===== src/rtl/keypad_scanner.sv =====
// Column scanner and row debouncer for the 4x3 lock keypad.
// Emits the accepted key code plus key-valid and key-still-held levels.
module keypad_scanner #(
    parameter int unsigned SCAN_DIV = 1000,
    parameter int unsigned DEBOUNCE = 4
) (
    input  logic       clk,
    input  logic       reset_1,
    input  logic [3:0] Row,
    output logic [2:0] Col,
    output logic [3:0] Code_1,
    output logic       Valid_1,
    output logic       S_Row
);

    localparam int unsigned WIN_W = (SCAN_DIV > 1) ? $clog2(SCAN_DIV) : 1;
    localparam int unsigned CNT_W = $clog2(DEBOUNCE + 1);
    localparam logic [WIN_W-1:0] WIN_LAST = WIN_W'(SCAN_DIV - 1);
    localparam logic [CNT_W-1:0] CNT_DONE = CNT_W'(DEBOUNCE);

    typedef enum logic [1:0] {
        SCAN    = 2'd0,
        PRESS   = 2'd1,
        HELD    = 2'd2,
        RELEASE = 2'd3
    } state_e;

    state_e           state_q, state_d;
    logic [3:0]       row_meta_q, row_sync_q;
    logic [WIN_W-1:0] win_q, win_d;
    logic [CNT_W-1:0] cnt_q, cnt_d;
    logic [1:0]       key_row_q, key_row_d;
    logic [2:0]       col_q, col_d;
    logic [3:0]       code_q, code_d;
    logic             valid_q, valid_d;
    logic             s_row_q, s_row_d;

    logic             sample_c;
    logic             single_c;
    logic             same_c;
    logic [1:0]       row_idx_c;
    logic [1:0]       col_pos_c;
    logic [2:0]       col_rot_c;
    logic [CNT_W-1:0] cnt_inc_c;

    function automatic logic [3:0] key_code(input logic [1:0] r, input logic [1:0] c);
        logic [3:0] code;
        if (r == 2'd3) begin
            case (c)
                2'd0:    code = 4'd11;
                2'd1:    code = 4'd0;
                default: code = 4'd10;
            endcase
        end else begin
            code = ({2'b00, r} * 4'd3) + {2'b00, c} + 4'd1;
        end
        return code;
    endfunction

    // Only a sample with exactly one low row bit names a key.
    always_comb begin
        single_c  = 1'b0;
        row_idx_c = 2'd0;
        case (row_sync_q)
            4'b1110: begin single_c = 1'b1; row_idx_c = 2'd0; end
            4'b1101: begin single_c = 1'b1; row_idx_c = 2'd1; end
            4'b1011: begin single_c = 1'b1; row_idx_c = 2'd2; end
            4'b0111: begin single_c = 1'b1; row_idx_c = 2'd3; end
            default: ;
        endcase
    end

    assign sample_c  = (win_q == WIN_LAST);
    assign same_c    = single_c && (row_idx_c == key_row_q);
    assign col_rot_c = {col_q[1:0], col_q[2]};
    assign col_pos_c = !col_q[0] ? 2'd0 : (!col_q[1] ? 2'd1 : 2'd2);
    assign cnt_inc_c = cnt_q + CNT_W'(1);

    // Next-state and output logic; all outputs are registered.
    always_comb begin
        state_d   = state_q;
        win_d     = sample_c ? '0 : win_q + WIN_W'(1);
        cnt_d     = cnt_q;
        key_row_d = key_row_q;
        col_d     = col_q;
        code_d    = code_q;
        valid_d   = valid_q;
        s_row_d   = s_row_q;

        case (state_q)
            SCAN: begin
                valid_d = 1'b0;
                if (sample_c) begin
                    if (single_c) begin
                        key_row_d = row_idx_c;
                        cnt_d     = CNT_W'(1);
                        state_d   = PRESS;
                    end else begin
                        col_d = col_rot_c;
                    end
                end
            end
            PRESS: begin
                valid_d = 1'b0;
                if (sample_c) begin
                    if (same_c) begin
                        cnt_d = cnt_inc_c;
                        if (cnt_inc_c == CNT_DONE) begin
                            code_d  = key_code(key_row_q, col_pos_c);
                            cnt_d   = '0;
                            state_d = HELD;
                        end
                    end else begin
                        cnt_d   = '0;
                        col_d   = col_rot_c;
                        state_d = SCAN;
                    end
                end
            end
            HELD: begin
                valid_d = 1'b1;
                if (sample_c && !same_c) begin
                    cnt_d   = CNT_W'(1);
                    state_d = RELEASE;
                end
            end
            RELEASE: begin
                valid_d = 1'b1;
                if (sample_c) begin
                    if (same_c) begin
                        cnt_d   = '0;
                        state_d = HELD;
                    end else begin
                        cnt_d = cnt_inc_c;
                        if (cnt_inc_c == CNT_DONE) begin
                            valid_d = 1'b0;
                            cnt_d   = '0;
                            col_d   = col_rot_c;
                            state_d = SCAN;
                        end
                    end
                end
            end
        endcase

        if (sample_c) begin
            s_row_d = ((state_q == HELD) || (state_q == RELEASE)) && same_c;
        end
    end

    always_ff @(posedge clk or negedge reset_1) begin
        if (!reset_1) begin
            state_q    <= SCAN;
            row_meta_q <= 4'b1111;
            row_sync_q <= 4'b1111;
            win_q      <= '0;
            cnt_q      <= '0;
            key_row_q  <= 2'd0;
            col_q      <= 3'b110;
            code_q     <= 4'd0;
            valid_q    <= 1'b0;
            s_row_q    <= 1'b0;
        end else begin
            state_q    <= state_d;
            row_meta_q <= Row;
            row_sync_q <= row_meta_q;
            win_q      <= win_d;
            cnt_q      <= cnt_d;
            key_row_q  <= key_row_d;
            col_q      <= col_d;
            code_q     <= code_d;
            valid_q    <= valid_d;
            s_row_q    <= s_row_d;
        end
    end

    assign Col     = col_q;
    assign Code_1  = code_q;
    assign Valid_1 = valid_q;
    assign S_Row   = s_row_q;

endmodule

===== config.mk =====
export PLATFORM = asap7
export DESIGN_NAME = keypad_scanner
export DESIGN_NICKNAME = d
export VERILOG_FILES = /design/src/rtl/keypad_scanner.sv
export SDC_FILE = /design/constraint.sdc
export NUM_CORES = 1
export LEC_CHECK = 0
export BUFFER_PORTS_ARGS = -buffer_cell BUFx2_ASAP7_75t_R
export CAP_MARGIN = 25
export CORE_MARGIN = 1.5
export CORE_UTILIZATION = 48
export CORNER = BC
export CTS_CLUSTER_SIZE = 16
export DETAILED_ROUTE_END_ITERATION = 8
export PLACE_DENSITY = 0.68
export RECOVER_POWER = 100
export SKIP_LAST_GASP = 1
export SLEW_MARGIN = 0
export SYNTH_ARGS = -nofsm -noshare
export SYNTH_HDL_FRONTEND = slang
export SYNTH_SLANG_ARGS = --single-unit

===== constraint.sdc =====
# times in ps, capacitances in fF
create_clock -name clk -period 300 [get_ports clk]
set_clock_uncertainty 20 [all_clocks]
set_input_delay 15 -clock clk [delete_from_list [all_inputs] [get_ports clk]]
set_output_delay 15 -clock clk [all_outputs]
set_load 1 [all_outputs]

==> impl_results.md, run 1 <==
* Status: completed
* Pin count of the biggest net entering global routing at 25
* Worst hold path depth at 5
* Share of post-route cells with drive strength above 1 at a little under a third
* Clock Root Buffer: BUFx2
* Final hold vios at 0
* Starting DRT DRC Count at 39
* Hold EP: row_meta_q[2]$_DFF_PN1_
* Final setup viols at 0
* Static leakage at 15.5 nW
* Ant diodes at 0
* Avg Cell Area, Syn at 0.146 um^2
* Die Footprint at roughly 110 um^2
* Num CTS Buffers at 5
* Total power at 0.219 mW
* Clock-pin slew on the worst setup and hold paths at between 20 and 25 ps
* Nets at 258
* CTS tree: built
* Vias in the first global route at around 1700
* Hold_sp: Row[2]
* Total congestion overflow at 0
* Routed wire length at 436 um
* Buffer levels on the longest clock path at 2
* Global-route wire length before repair at between 700 and 800 um
* Die width at 10.5 um
* Placed cell count at 278
* Std-Cell Rows at 27
* Die height at between 10 and 15 um
* Maxcap violations at 0
* Unrepaired setup endpoints after global routing: false
* Power Density at 6760 nW/um^2
* Drt wl/cell at 1.42 um
* Slew HR at 74.6%
* Netlist Area Pre-Place at 27.1 um^2
* Worst path required time at roughly 300 ps
* Post-layout minimum cycle time at 265 ps
* Worst R2R Start: win_q[0]$_DFF_PN0_
* GRT Total Usage at 5.18%
* #FFs+latches synth at 34
* Post-DRT Antenna Nets at 0
* Cell variety after synth at 30
* PnR worst setup slack at roughly 35 ps
* Slew of the pin with the lowest slew margin at 81.4 ps
* Gpl congestion at 0.513
* Max H-tree Level at 2
* CP Max Fanout at 7
* Drt pass-1 iters at 2
* Via density at 5.99
* DRT M2 WL at 179 um
* WL M4 at 37 um
* FMAX at roughly 3800 MHz
* Maximum vdd ir drop at between 1.5 and 2 mV
* Crit path arrival time at roughly 270 ps
* CTS Sinks at 34
* Vias at 1834
* Register area share after synthesis at about 48%
* Synthesis-to-finish area growth at 19.9%
* PortBufs at 14
* Crit share post-route at 88.2%
* Reg-to-reg slack, setup at 35 ps
* Fin util at roughly 60%
* Initial Util at 49.8%
* Crit end category: register
* Core area at 54.3 um^2
* Worst r2r path cells at 6
* Final Max Slew Viols at 0
* Worst-Skew Late Latency at between 30 and 40 ps
* Pre-CTS WS at 53.0 ps
* Worst reg2reg endpoint: win_q[8]$_DFF_PN0_
* Detail Placement HPWL at 310 um
* Post-route setup TNS at 0 ps
* Post-Layout Cell Count at 306
* Critical Path Source Type: register
* DRC Markers at 0
* DR WL M3 at 209 um
* Tightest Hold Check Type: in -> reg
* Synth warnings at 1
* # IOs at 15
* Cell count after synthesis at 185
* Crit Path Class: reg -> reg
-- area by class of cell --
cell class | count | area (um^2)
Fill cell | 304 | 21.9
Sequential cell | 34 | 12.9
Multi-Input combinational cell | 114 | 12.2
Timing Repair Buffer | 35 | 2.55
Tap cell | 54 | 1.57
Tie cell | 34 | 1.49
Inverter | 28 | 1.22
Clock buffer | 7 | 0.510
-- critical path, stage by stage (launching register included) --
cell and delay, ps:
DFFASRHQNx1 54, OR3x1 40, OR2x4 33, OR3x1 30
OR3x1 32, XOR2x2 28, AND2x2 14
-- metrics by stage --
step,cell area (um^2),hold slack (ps)
3_3_place_gp,30.5,-3.91
5_1_grt,32.5,0.519
6_report,32.5,2.04
4_1_cts,32.6,0.884
2_1_floorplan,28.5,-30.8
3_5_place_dp,30.5,-3.88
-- Yosys cell counts --
| cell type | instances | area [um^2] |
|---|---|---|
| AO21x2 | 1 | 0.102 |
| AO21x1 | 12 | 1.05 |
| AO31x2 | 1 | 0.233 |
| AND4x1 | 1 | 0.102 |
| AO211x2 | 1 | 0.233 |
| AOI211x1 | 1 | 0.175 |
| AO32x1 | 1 | 0.117 |
| NAND2x1 | 13 | 1.14 |
| NOR3x1 | 4 | 0.642 |
| AND3x1 | 4 | 0.350 |
| XNOR2x2 | 2 | 0.321 |
| OR3x2 | 3 | 0.306 |
| AOI21x1 | 4 | 0.467 |
| OR2x6 | 1 | 0.175 |
| OR3x1 | 12 | 1.05 |
| OA22x2 | 1 | 0.146 |
| OAI22x1 | 1 | 0.146 |
| OR4x1 | 5 | 0.510 |
| OR5x1 | 4 | 0.467 |
| OR2x2 | 1 | 0.0875 |
| OA21x2 | 15 | 1.53 |
| XOR2x2 | 5 | 0.802 |
| AND2x2 | 6 | 0.525 |
| TIEHIx1 | 1 | 0.0437 |
| BUFx2 | 8 | 0.583 |
| OAI21x1 | 9 | 1.05 |
| NOR2x1 | 3 | 0.262 |
| OA211x2 | 3 | 0.350 |
| DFFASRHQNx1 | 34 | 12.9 |
| INVx1 | 28 | 1.22 |
-- per-layer routing --
layer / part of all wire [%] / vias up / track usage (%)
M7: 0 / - / 0
M6: 0 / 0 / 0
M5: 2.3 / 0 / 1.51
M4: 8.5 / 11 / 2.12
M3: 48 / 83 / 9.80
M2: 41 / 1017 / 11.9
M1: - / 723 / -
-- registers in the layout, summed over array words and instances, names as in the netlist --
signal	count
Code_1	4
Col	3
S_Row	1
Valid_1	1
cnt_q	3
key_row_q	2
row_meta_q	4
row_sync_q	4
state_q	2
win_q	10
-- power breakdown --
| group | internal [mW] | switching (mW) |
|---|---|---|
| combinational | 0.0107 | 0.0137 |
| clock | 0.0310 | 0.0529 |
| sequential | 0.108 | 0.00275 |
| total | 0.150 | 0.0693 |
-- cells in the final DEF (no fill, tap or decap), types with 6 or more instances in the layout --
cell,synthesis,routed
BUFx2,8,42
DFFASRHQNx1,34,34
TIEHIx1,1,34
INVx1,28,28
OR3x1,12,15
OA21x2,15,15
NAND2x1,13,13
AO21x1,12,12
OAI21x1,9,9
AND2x2,6,6
-- cell families after synthesis --
group                  count (synthesis)  synth area share [%]
AO/OA/AOI/OAI                         50                  20.7
XOR/XNOR                               7                  4.15
buffers and inverters                 36                  6.68
flip-flops                            34                  47.6
other                                  1                 0.162
AND/OR/NAND/NOR                       57                  20.7
-- how the worst max path moves through the flow --
stage / startpoint / to / slack (ps) / cells past startpoint
floorplan: win_q[0]$_DFF_PN0_ / win_q[8]$_DFF_PN0_ / 60 / 6
global placement: win_q[0]$_DFF_PN0_ / win_q[8]$_DFF_PN0_ / 55 / 6
detailed placement: win_q[0]$_DFF_PN0_ / win_q[8]$_DFF_PN0_ / 53 / 6
CTS: win_q[0]$_DFF_PN0_ / win_q[8]$_DFF_PN0_ / 50 / 6
global route: win_q[0]$_DFF_PN0_ / win_q[8]$_DFF_PN0_ / 28 / 6
finish: win_q[0]$_DFF_PN0_ / win_q[8]$_DFF_PN0_ / 35 / 6
-- timing repair --
item	4_1_cts	5_1_grt
gates resized for setup	0	0
hold buffers	21	0
setup buffers	0	0
endpoints found under the hold margin	38	0
No activity file was read; power rests on OpenSTA's default activity.
==> inputs of run 2 (changes only) <==
Settings changed: GPL_TIMING_DRIVEN set to 0.
==> run 2 against run 1 <==
  * Wire length grew 9.4%
  * Setup slack lost 5.0 ps
  * Critical path type unchanged
  * Die area is the same
  * Combinational power grew 14%
  * Highest routed layer unchanged
==> impl_results.md, run 2 (same netlist as run 1, synthesis figures left out) <==
* Crit Path Class: reg -> reg
* Vias in the first global route at 1753
* Share of post-route cells with drive strength above 1 at 34.2%
* Ant diodes at 0
* Critical Path Source Type: register
* CTS tree: built
* Gpl congestion at 0.506
* Worst-Skew Late Latency at 38 ps
* Buffer levels on the longest clock path at 2
* Crit end category: register
* Hold Slack at 2.35 ps
* Sequential Power Share at between 40% and 50%
* Max H-tree Level at 2
* Final setup viols at 0
* Largest register FFs at 10
* Worst path required time at between 300 and 400 ps
* Post-route setup TNS at 0 ps
* Int Pwr at about 0.18 mW
* Most flops, register: win_q
* Pin count of the biggest net entering global routing at 25
* Tightest Hold Check Type: in -> reg
* Drt wl/cell at 1.50 um
* Detail Placement HPWL at between 300 and 400 um
* Std-Cell Rows at 27
* Nets at 268
* Die height at 10.5 um
* Initial Util at about half
* FMAX at 3710 MHz
* Status: completed
* Crit path arrival time at 275 ps
* Post-layout minimum cycle time at about 270 ps
* Worst hold path depth at 5
* Die width at 10.5 um
* Post-cts hold buffer count at 23
* DRC Markers at 0
* Fin util at 61.7%
* Vias at 1923
* Global-route wire length before repair at 801 um
* Drt pass-1 iters at 4
* Most common cell after layout, fill and taps aside: BUFx2
* Placed cell count at 286
* Static leakage at roughly 17 nW
* Commonest cells after routing, fill and taps aside: BUFx2, DFFASRHQNx1, TIEHIx1, INVx1
* Clock Root Buffer: BUFx2
* P_sw at between 0.07 and 0.08 mW
* Slew of the pin with the lowest slew margin at 84.3 ps
* Maxcap violations at 0
* Worst r2r path cells at 6
* CP Max Fanout at 7
* Clock-pin slew on the worst setup and hold paths at approximately 23 ps
* GRT Total Usage at 5.62%
* # IOs at 15
* Multi-input logic area at 12.2 um^2
* Routed wire length at 477 um
* Power Density at 7720 nW/um^2
* Layout fillers at 319
* CTS resizes at 0
* Unrepaired setup endpoints after global routing: false
* Crit share post-route at 89.9%
* Total congestion overflow at 0
* Die Footprint at 110 um^2
* Comb pwr share at 10.8%
* Maximum vdd ir drop at between 2 and 2.5 mV
* Register area at 12.9 um^2
* Slew HR at 73.6%
* Post-Layout Cell Count at 317
* Final Max Slew Viols at 0
* Num CTS Buffers at 5
* Via density at 6.07
* Final hold vios at 0
* Post-CTS Setup Inserts at 0
* Post-DRT Antenna Nets at 0
* Core area at around 54 um^2
* Starting DRT DRC Count at between 70 and 80
* Clock share of power at between 40% and 50%
* PortBufs at 14
* Synthesis-to-finish area growth at 23.9%
* Sw Ratio at 28.9%
* CTS Sinks at 34
==> run 2: changes by cell type in the layout (fill, tap and decap cells not counted), sizes merged <==
cell / before / now
BUF: 42 / 53
==> run 2: final timing paths <==
kind                                         start                      end  slack (ps)
setup / recovery                win_q[0]$_DFF_PN0_       win_q[8]$_DFF_PN0_          30
hold / removal                              Row[1]  row_meta_q[1]$_DFF_PN1_           2
setup reg to reg                win_q[0]$_DFF_PN0_       win_q[8]$_DFF_PN0_          30
hold reg to reg            row_meta_q[2]$_DFF_PN1_  row_sync_q[2]$_DFF_PN1_          11
max in group asynchronous                  reset_1  row_sync_q[1]$_DFF_PN1_         223
min in group asynchronous                  reset_1       Col[2]$_DFFE_PN1P_           8
==> run 2: power by group through the flow <==
stage	registers, mW	clock network [mW]	logic, mW
2_1_floorplan	0.113	0	0.0148
3_3_place_gp	0.113	0	0.0207
3_5_place_dp	0.113	0	0.0209
4_1_cts	0.109	0.123	0.0275
5_1_grt	0.109	0.127	0.0294
6_report	0.109	0.122	0.0279
==> run 2: area by class of cell <==
type,count,area share [%]
timing repair buffer,37,8.04
tap,54,4.70
sequential,34,38.4
clock buffer,8,2.52
inverter,28,3.65
multi-input combinational,114,36.5
buffer,8,1.74
tie,34,4.43
==> run 2: per-stage QoR <==
step / instance area [um^2] / total power, mW / worst slack [ps]
2_1_floorplan: 28.5 / 0.128 / 60.2
3_3_place_gp: 31.1 / 0.134 / 53.0
3_5_place_dp: 31.1 / 0.134 / 52.3
4_1_cts: 33.6 / 0.259 / 47.2
5_1_grt: 33.5 / 0.266 / 24.9
6_report: 33.5 / 0.259 / 30.2
==> run 2: worst max-delay path: stages (launching register included) <==
cell	delay, ps
DFFASRHQNx1	55
OR3x1	41
OR2x4	34
OR3x1	31
OR3x1	32
XOR2x2	28
AND2x2	14
==> run 2: per-layer routing <==
layer,track usage (%),wire length (um),up-vias,share of wire (%)
M1,-,-,744,-
M2,11.7,179,1088,38
M4,1.97,34,14,7.1
M3,11.7,250,77,52
M6,0,0,0,0
M5,1.81,12,0,2.5
M7,0,0,-,0
==> inputs of run 3 (changes only) <==
Settings changed: CAP_MARGIN 25 to 0, CORE_MARGIN 1.5 to unset, PLACE_DENSITY 0.68 to 0.7.
Clock period 300 ps to 220 ps, I/O delays scaled along.
==> run 3 against run 2 <==
  * Die area is 18% lower
  * Sequential power up 37%
  * Sequential cell count unchanged
  * Maximum frequency up 18%
  * Highest routed layer unchanged
  * Combinational power up 55%
  * The flow now finishes with violations (negative setup slack)
  * Register-to-register slack worse by 38 ps
  * Sequential share of layout area is 2.5 points lower
  * First-iteration DRC count shrank 59%
==> impl_results.md, run 3 (same netlist as run 1, synthesis figures left out) <==
* Status: finished with violations
* Failing checks: negative setup slack
* Maxcap violations at 0
* DRC Markers at 0
* Slew of the pin with the lowest slew margin at 110 ps
* Clock Root Buffer: BUFx2
* Std-Cell Rows at 27
* Commonest cells after routing, fill and taps aside: BUFx2, DFFASRHQNx1, TIEHIx1, INVx1, BUFx3
* Most common cell after layout, fill and taps aside: BUFx2
* Initial Util at 49.8%
* Num CTS Buffers at 5
* Largest register FFs at 10
* Vias in the first global route at 1851
* Comb pwr share at 12.0%
* GRT Total Usage at 7.10%
* Int Pwr at 0.253 mW
* CTS tree: built
* Placed cell count at about 290
* P_sw at 0.108 mW
* Worst path required time at approximately 230 ps
* Nets at 291
* Ant diodes at 0
* Gpl congestion at 0.506
* Static leakage at around 20 nW
* Power Density at 10000 nW/um^2
* Final setup viols at 11
* Core area at 54.3 um^2
* PnR worst setup slack at -7.87 ps
* Post-Layout Cell Count at 340
* Critical Path Start: win_q[3]$_DFF_PN0_
* Worst-Skew Late Latency at 39 ps
* Unrepaired setup endpoints after global routing: true
* Sw Ratio at 29.9%
* Clock-pin slew on the worst setup and hold paths at between 20 and 25 ps
* Die height at 9.51 um
* Final Max Slew Viols at 0
* Reg-to-reg slack, setup at -8 ps
* Post-DRT Antenna Nets at 0
* Crit Path Class: reg -> reg
* Clock share of power at 46.6%
* Crit path arrival time at 234 ps
* Maximum vdd ir drop at 2.60 mV
* Fin util at 66.0%
* Sequential Power Share at 41.4%
* Starting DRT DRC Count at 31
* # IOs at 15
* Buffer levels on the longest clock path at 2
* Crit end category: register
* Slew HR at between 60% and 70%
* FMAX at 4390 MHz
* Global-route wire length before repair at between 700 and 800 um
* Die Footprint at between 90 and 100 um^2
* CP Max Fanout at 3
* Drt wl/cell at 1.42 um
* Drt pass-1 iters at 2
* Total congestion overflow at 0
* Detail Placement HPWL at 299 um
* Most flops, register: win_q
* Crit share post-route at 104%
* Worst R2R Start: win_q[3]$_DFF_PN0_
* Share of post-route cells with drive strength above 1 at 41.3%
* CTS Sinks at 34
* Vias at 1970
* Tightest Hold Check Type: in -> async
* Post-layout minimum cycle time at ~230 ps
* Max H-tree Level at 2
* Die width at 9.51 um
* PortBufs at 14
* Pin count of the biggest net entering global routing at 33
* Synthesis-to-finish area growth at 32.5%
* Critical Path Source Type: register
* Routed wire length at 482 um
* Final hold vios at 0
* Via density at around 5.8
-- run 3: changes by cell type in the layout (fill, tap and decap cells not counted), moves of 2 or more --
cell and change:
BUFx6f +2, OR3x1 -3, OR3x2 +3, BUFx3 +19
-- run 3: worst paths after layout --
check | end | cells after the start
max | cnt_q[1]$_DFFE_PN0P_ | 7
min | Col[2]$_DFFE_PN1P_ | 6
min in group clk | row_meta_q[3]$_DFF_PN1_ | 6
max in group asynchronous | row_meta_q[0]$_DFF_PN1_ | 6
max reg2reg | cnt_q[1]$_DFFE_PN0P_ | 7
min reg2reg | row_sync_q[2]$_DFF_PN1_ | 1
-- run 3: cell type report --
type	instances	area (um^2)
Sequential cell	34	12.9
Tap cell	54	1.57
Timing Repair Buffer	61	4.86
Inverter	28	1.24
Multi-Input combinational cell	114	12.4
Fill cell	272	18.5
Clock buffer	7	0.773
Clock inverter	1	0.0875
Buffer	7	0.554
Tie cell	34	1.49
-- run 3: worst max-delay path, stage by stage (launching register included) --
cell         delay, ps
DFFASRHQNx1         47
INVx1               10
OR4x1               29
OR5x1               40
BUFx3               17
OR4x1               25
OAI21x1              6
AO32x1              20
-- run 3: through the flow --
stage / TNS, ps / cell area (um^2) / hold slack (ps) / total power [mW] / setup WS [ps]
after floorplan: -39.7 / 28.6 / -34.8 / 0.174 / -17.8
after global placement: -141 / 31.2 / -7.98 / 0.182 / -25.2
after detailed placement: -156 / 31.2 / -7.89 / 0.183 / -26.0
after CTS: -14.1 / 36.0 / 0.606 / 0.361 / -7.04
after global routing: -78.5 / 35.9 / 3.77 / 0.371 / -11.0
final: -27.2 / 35.9 / 4.87 / 0.360 / -7.87
-- run 3: metal layers --
layer  part of all wire [%]  GRT usage [%]  vias up  routed length [um]
M7                        0              0        -                   0
M6                        0              0        0                   0
M5                      1.7           2.06        0                   8
M4                      7.7           2.48        9                  37
M3                       53           15.4       75                 256
M2                       37           14.5     1096                 180
M1                        -              -      790                   -
-- run 3: power by group through the flow --
stage                     registers, mW  clock network, mW  logic, mW
after floorplan                   0.154                  0     0.0207
after global placement            0.154                  0     0.0285
after detailed placement          0.154                  0     0.0287
after CTS                         0.149              0.168     0.0432
after global routing              0.150              0.176     0.0452
final                             0.149              0.168     0.0432
-- run 3: repair_timing --
item | CTS | global route
setup buffers | 21 | 0
hold endpoints to repair | 38 | 0
setup endpoints to repair | 15 | 15
pin swaps | 11 | 13
hold buffers | 26 | 0
gates resized for setup | 2 | 3
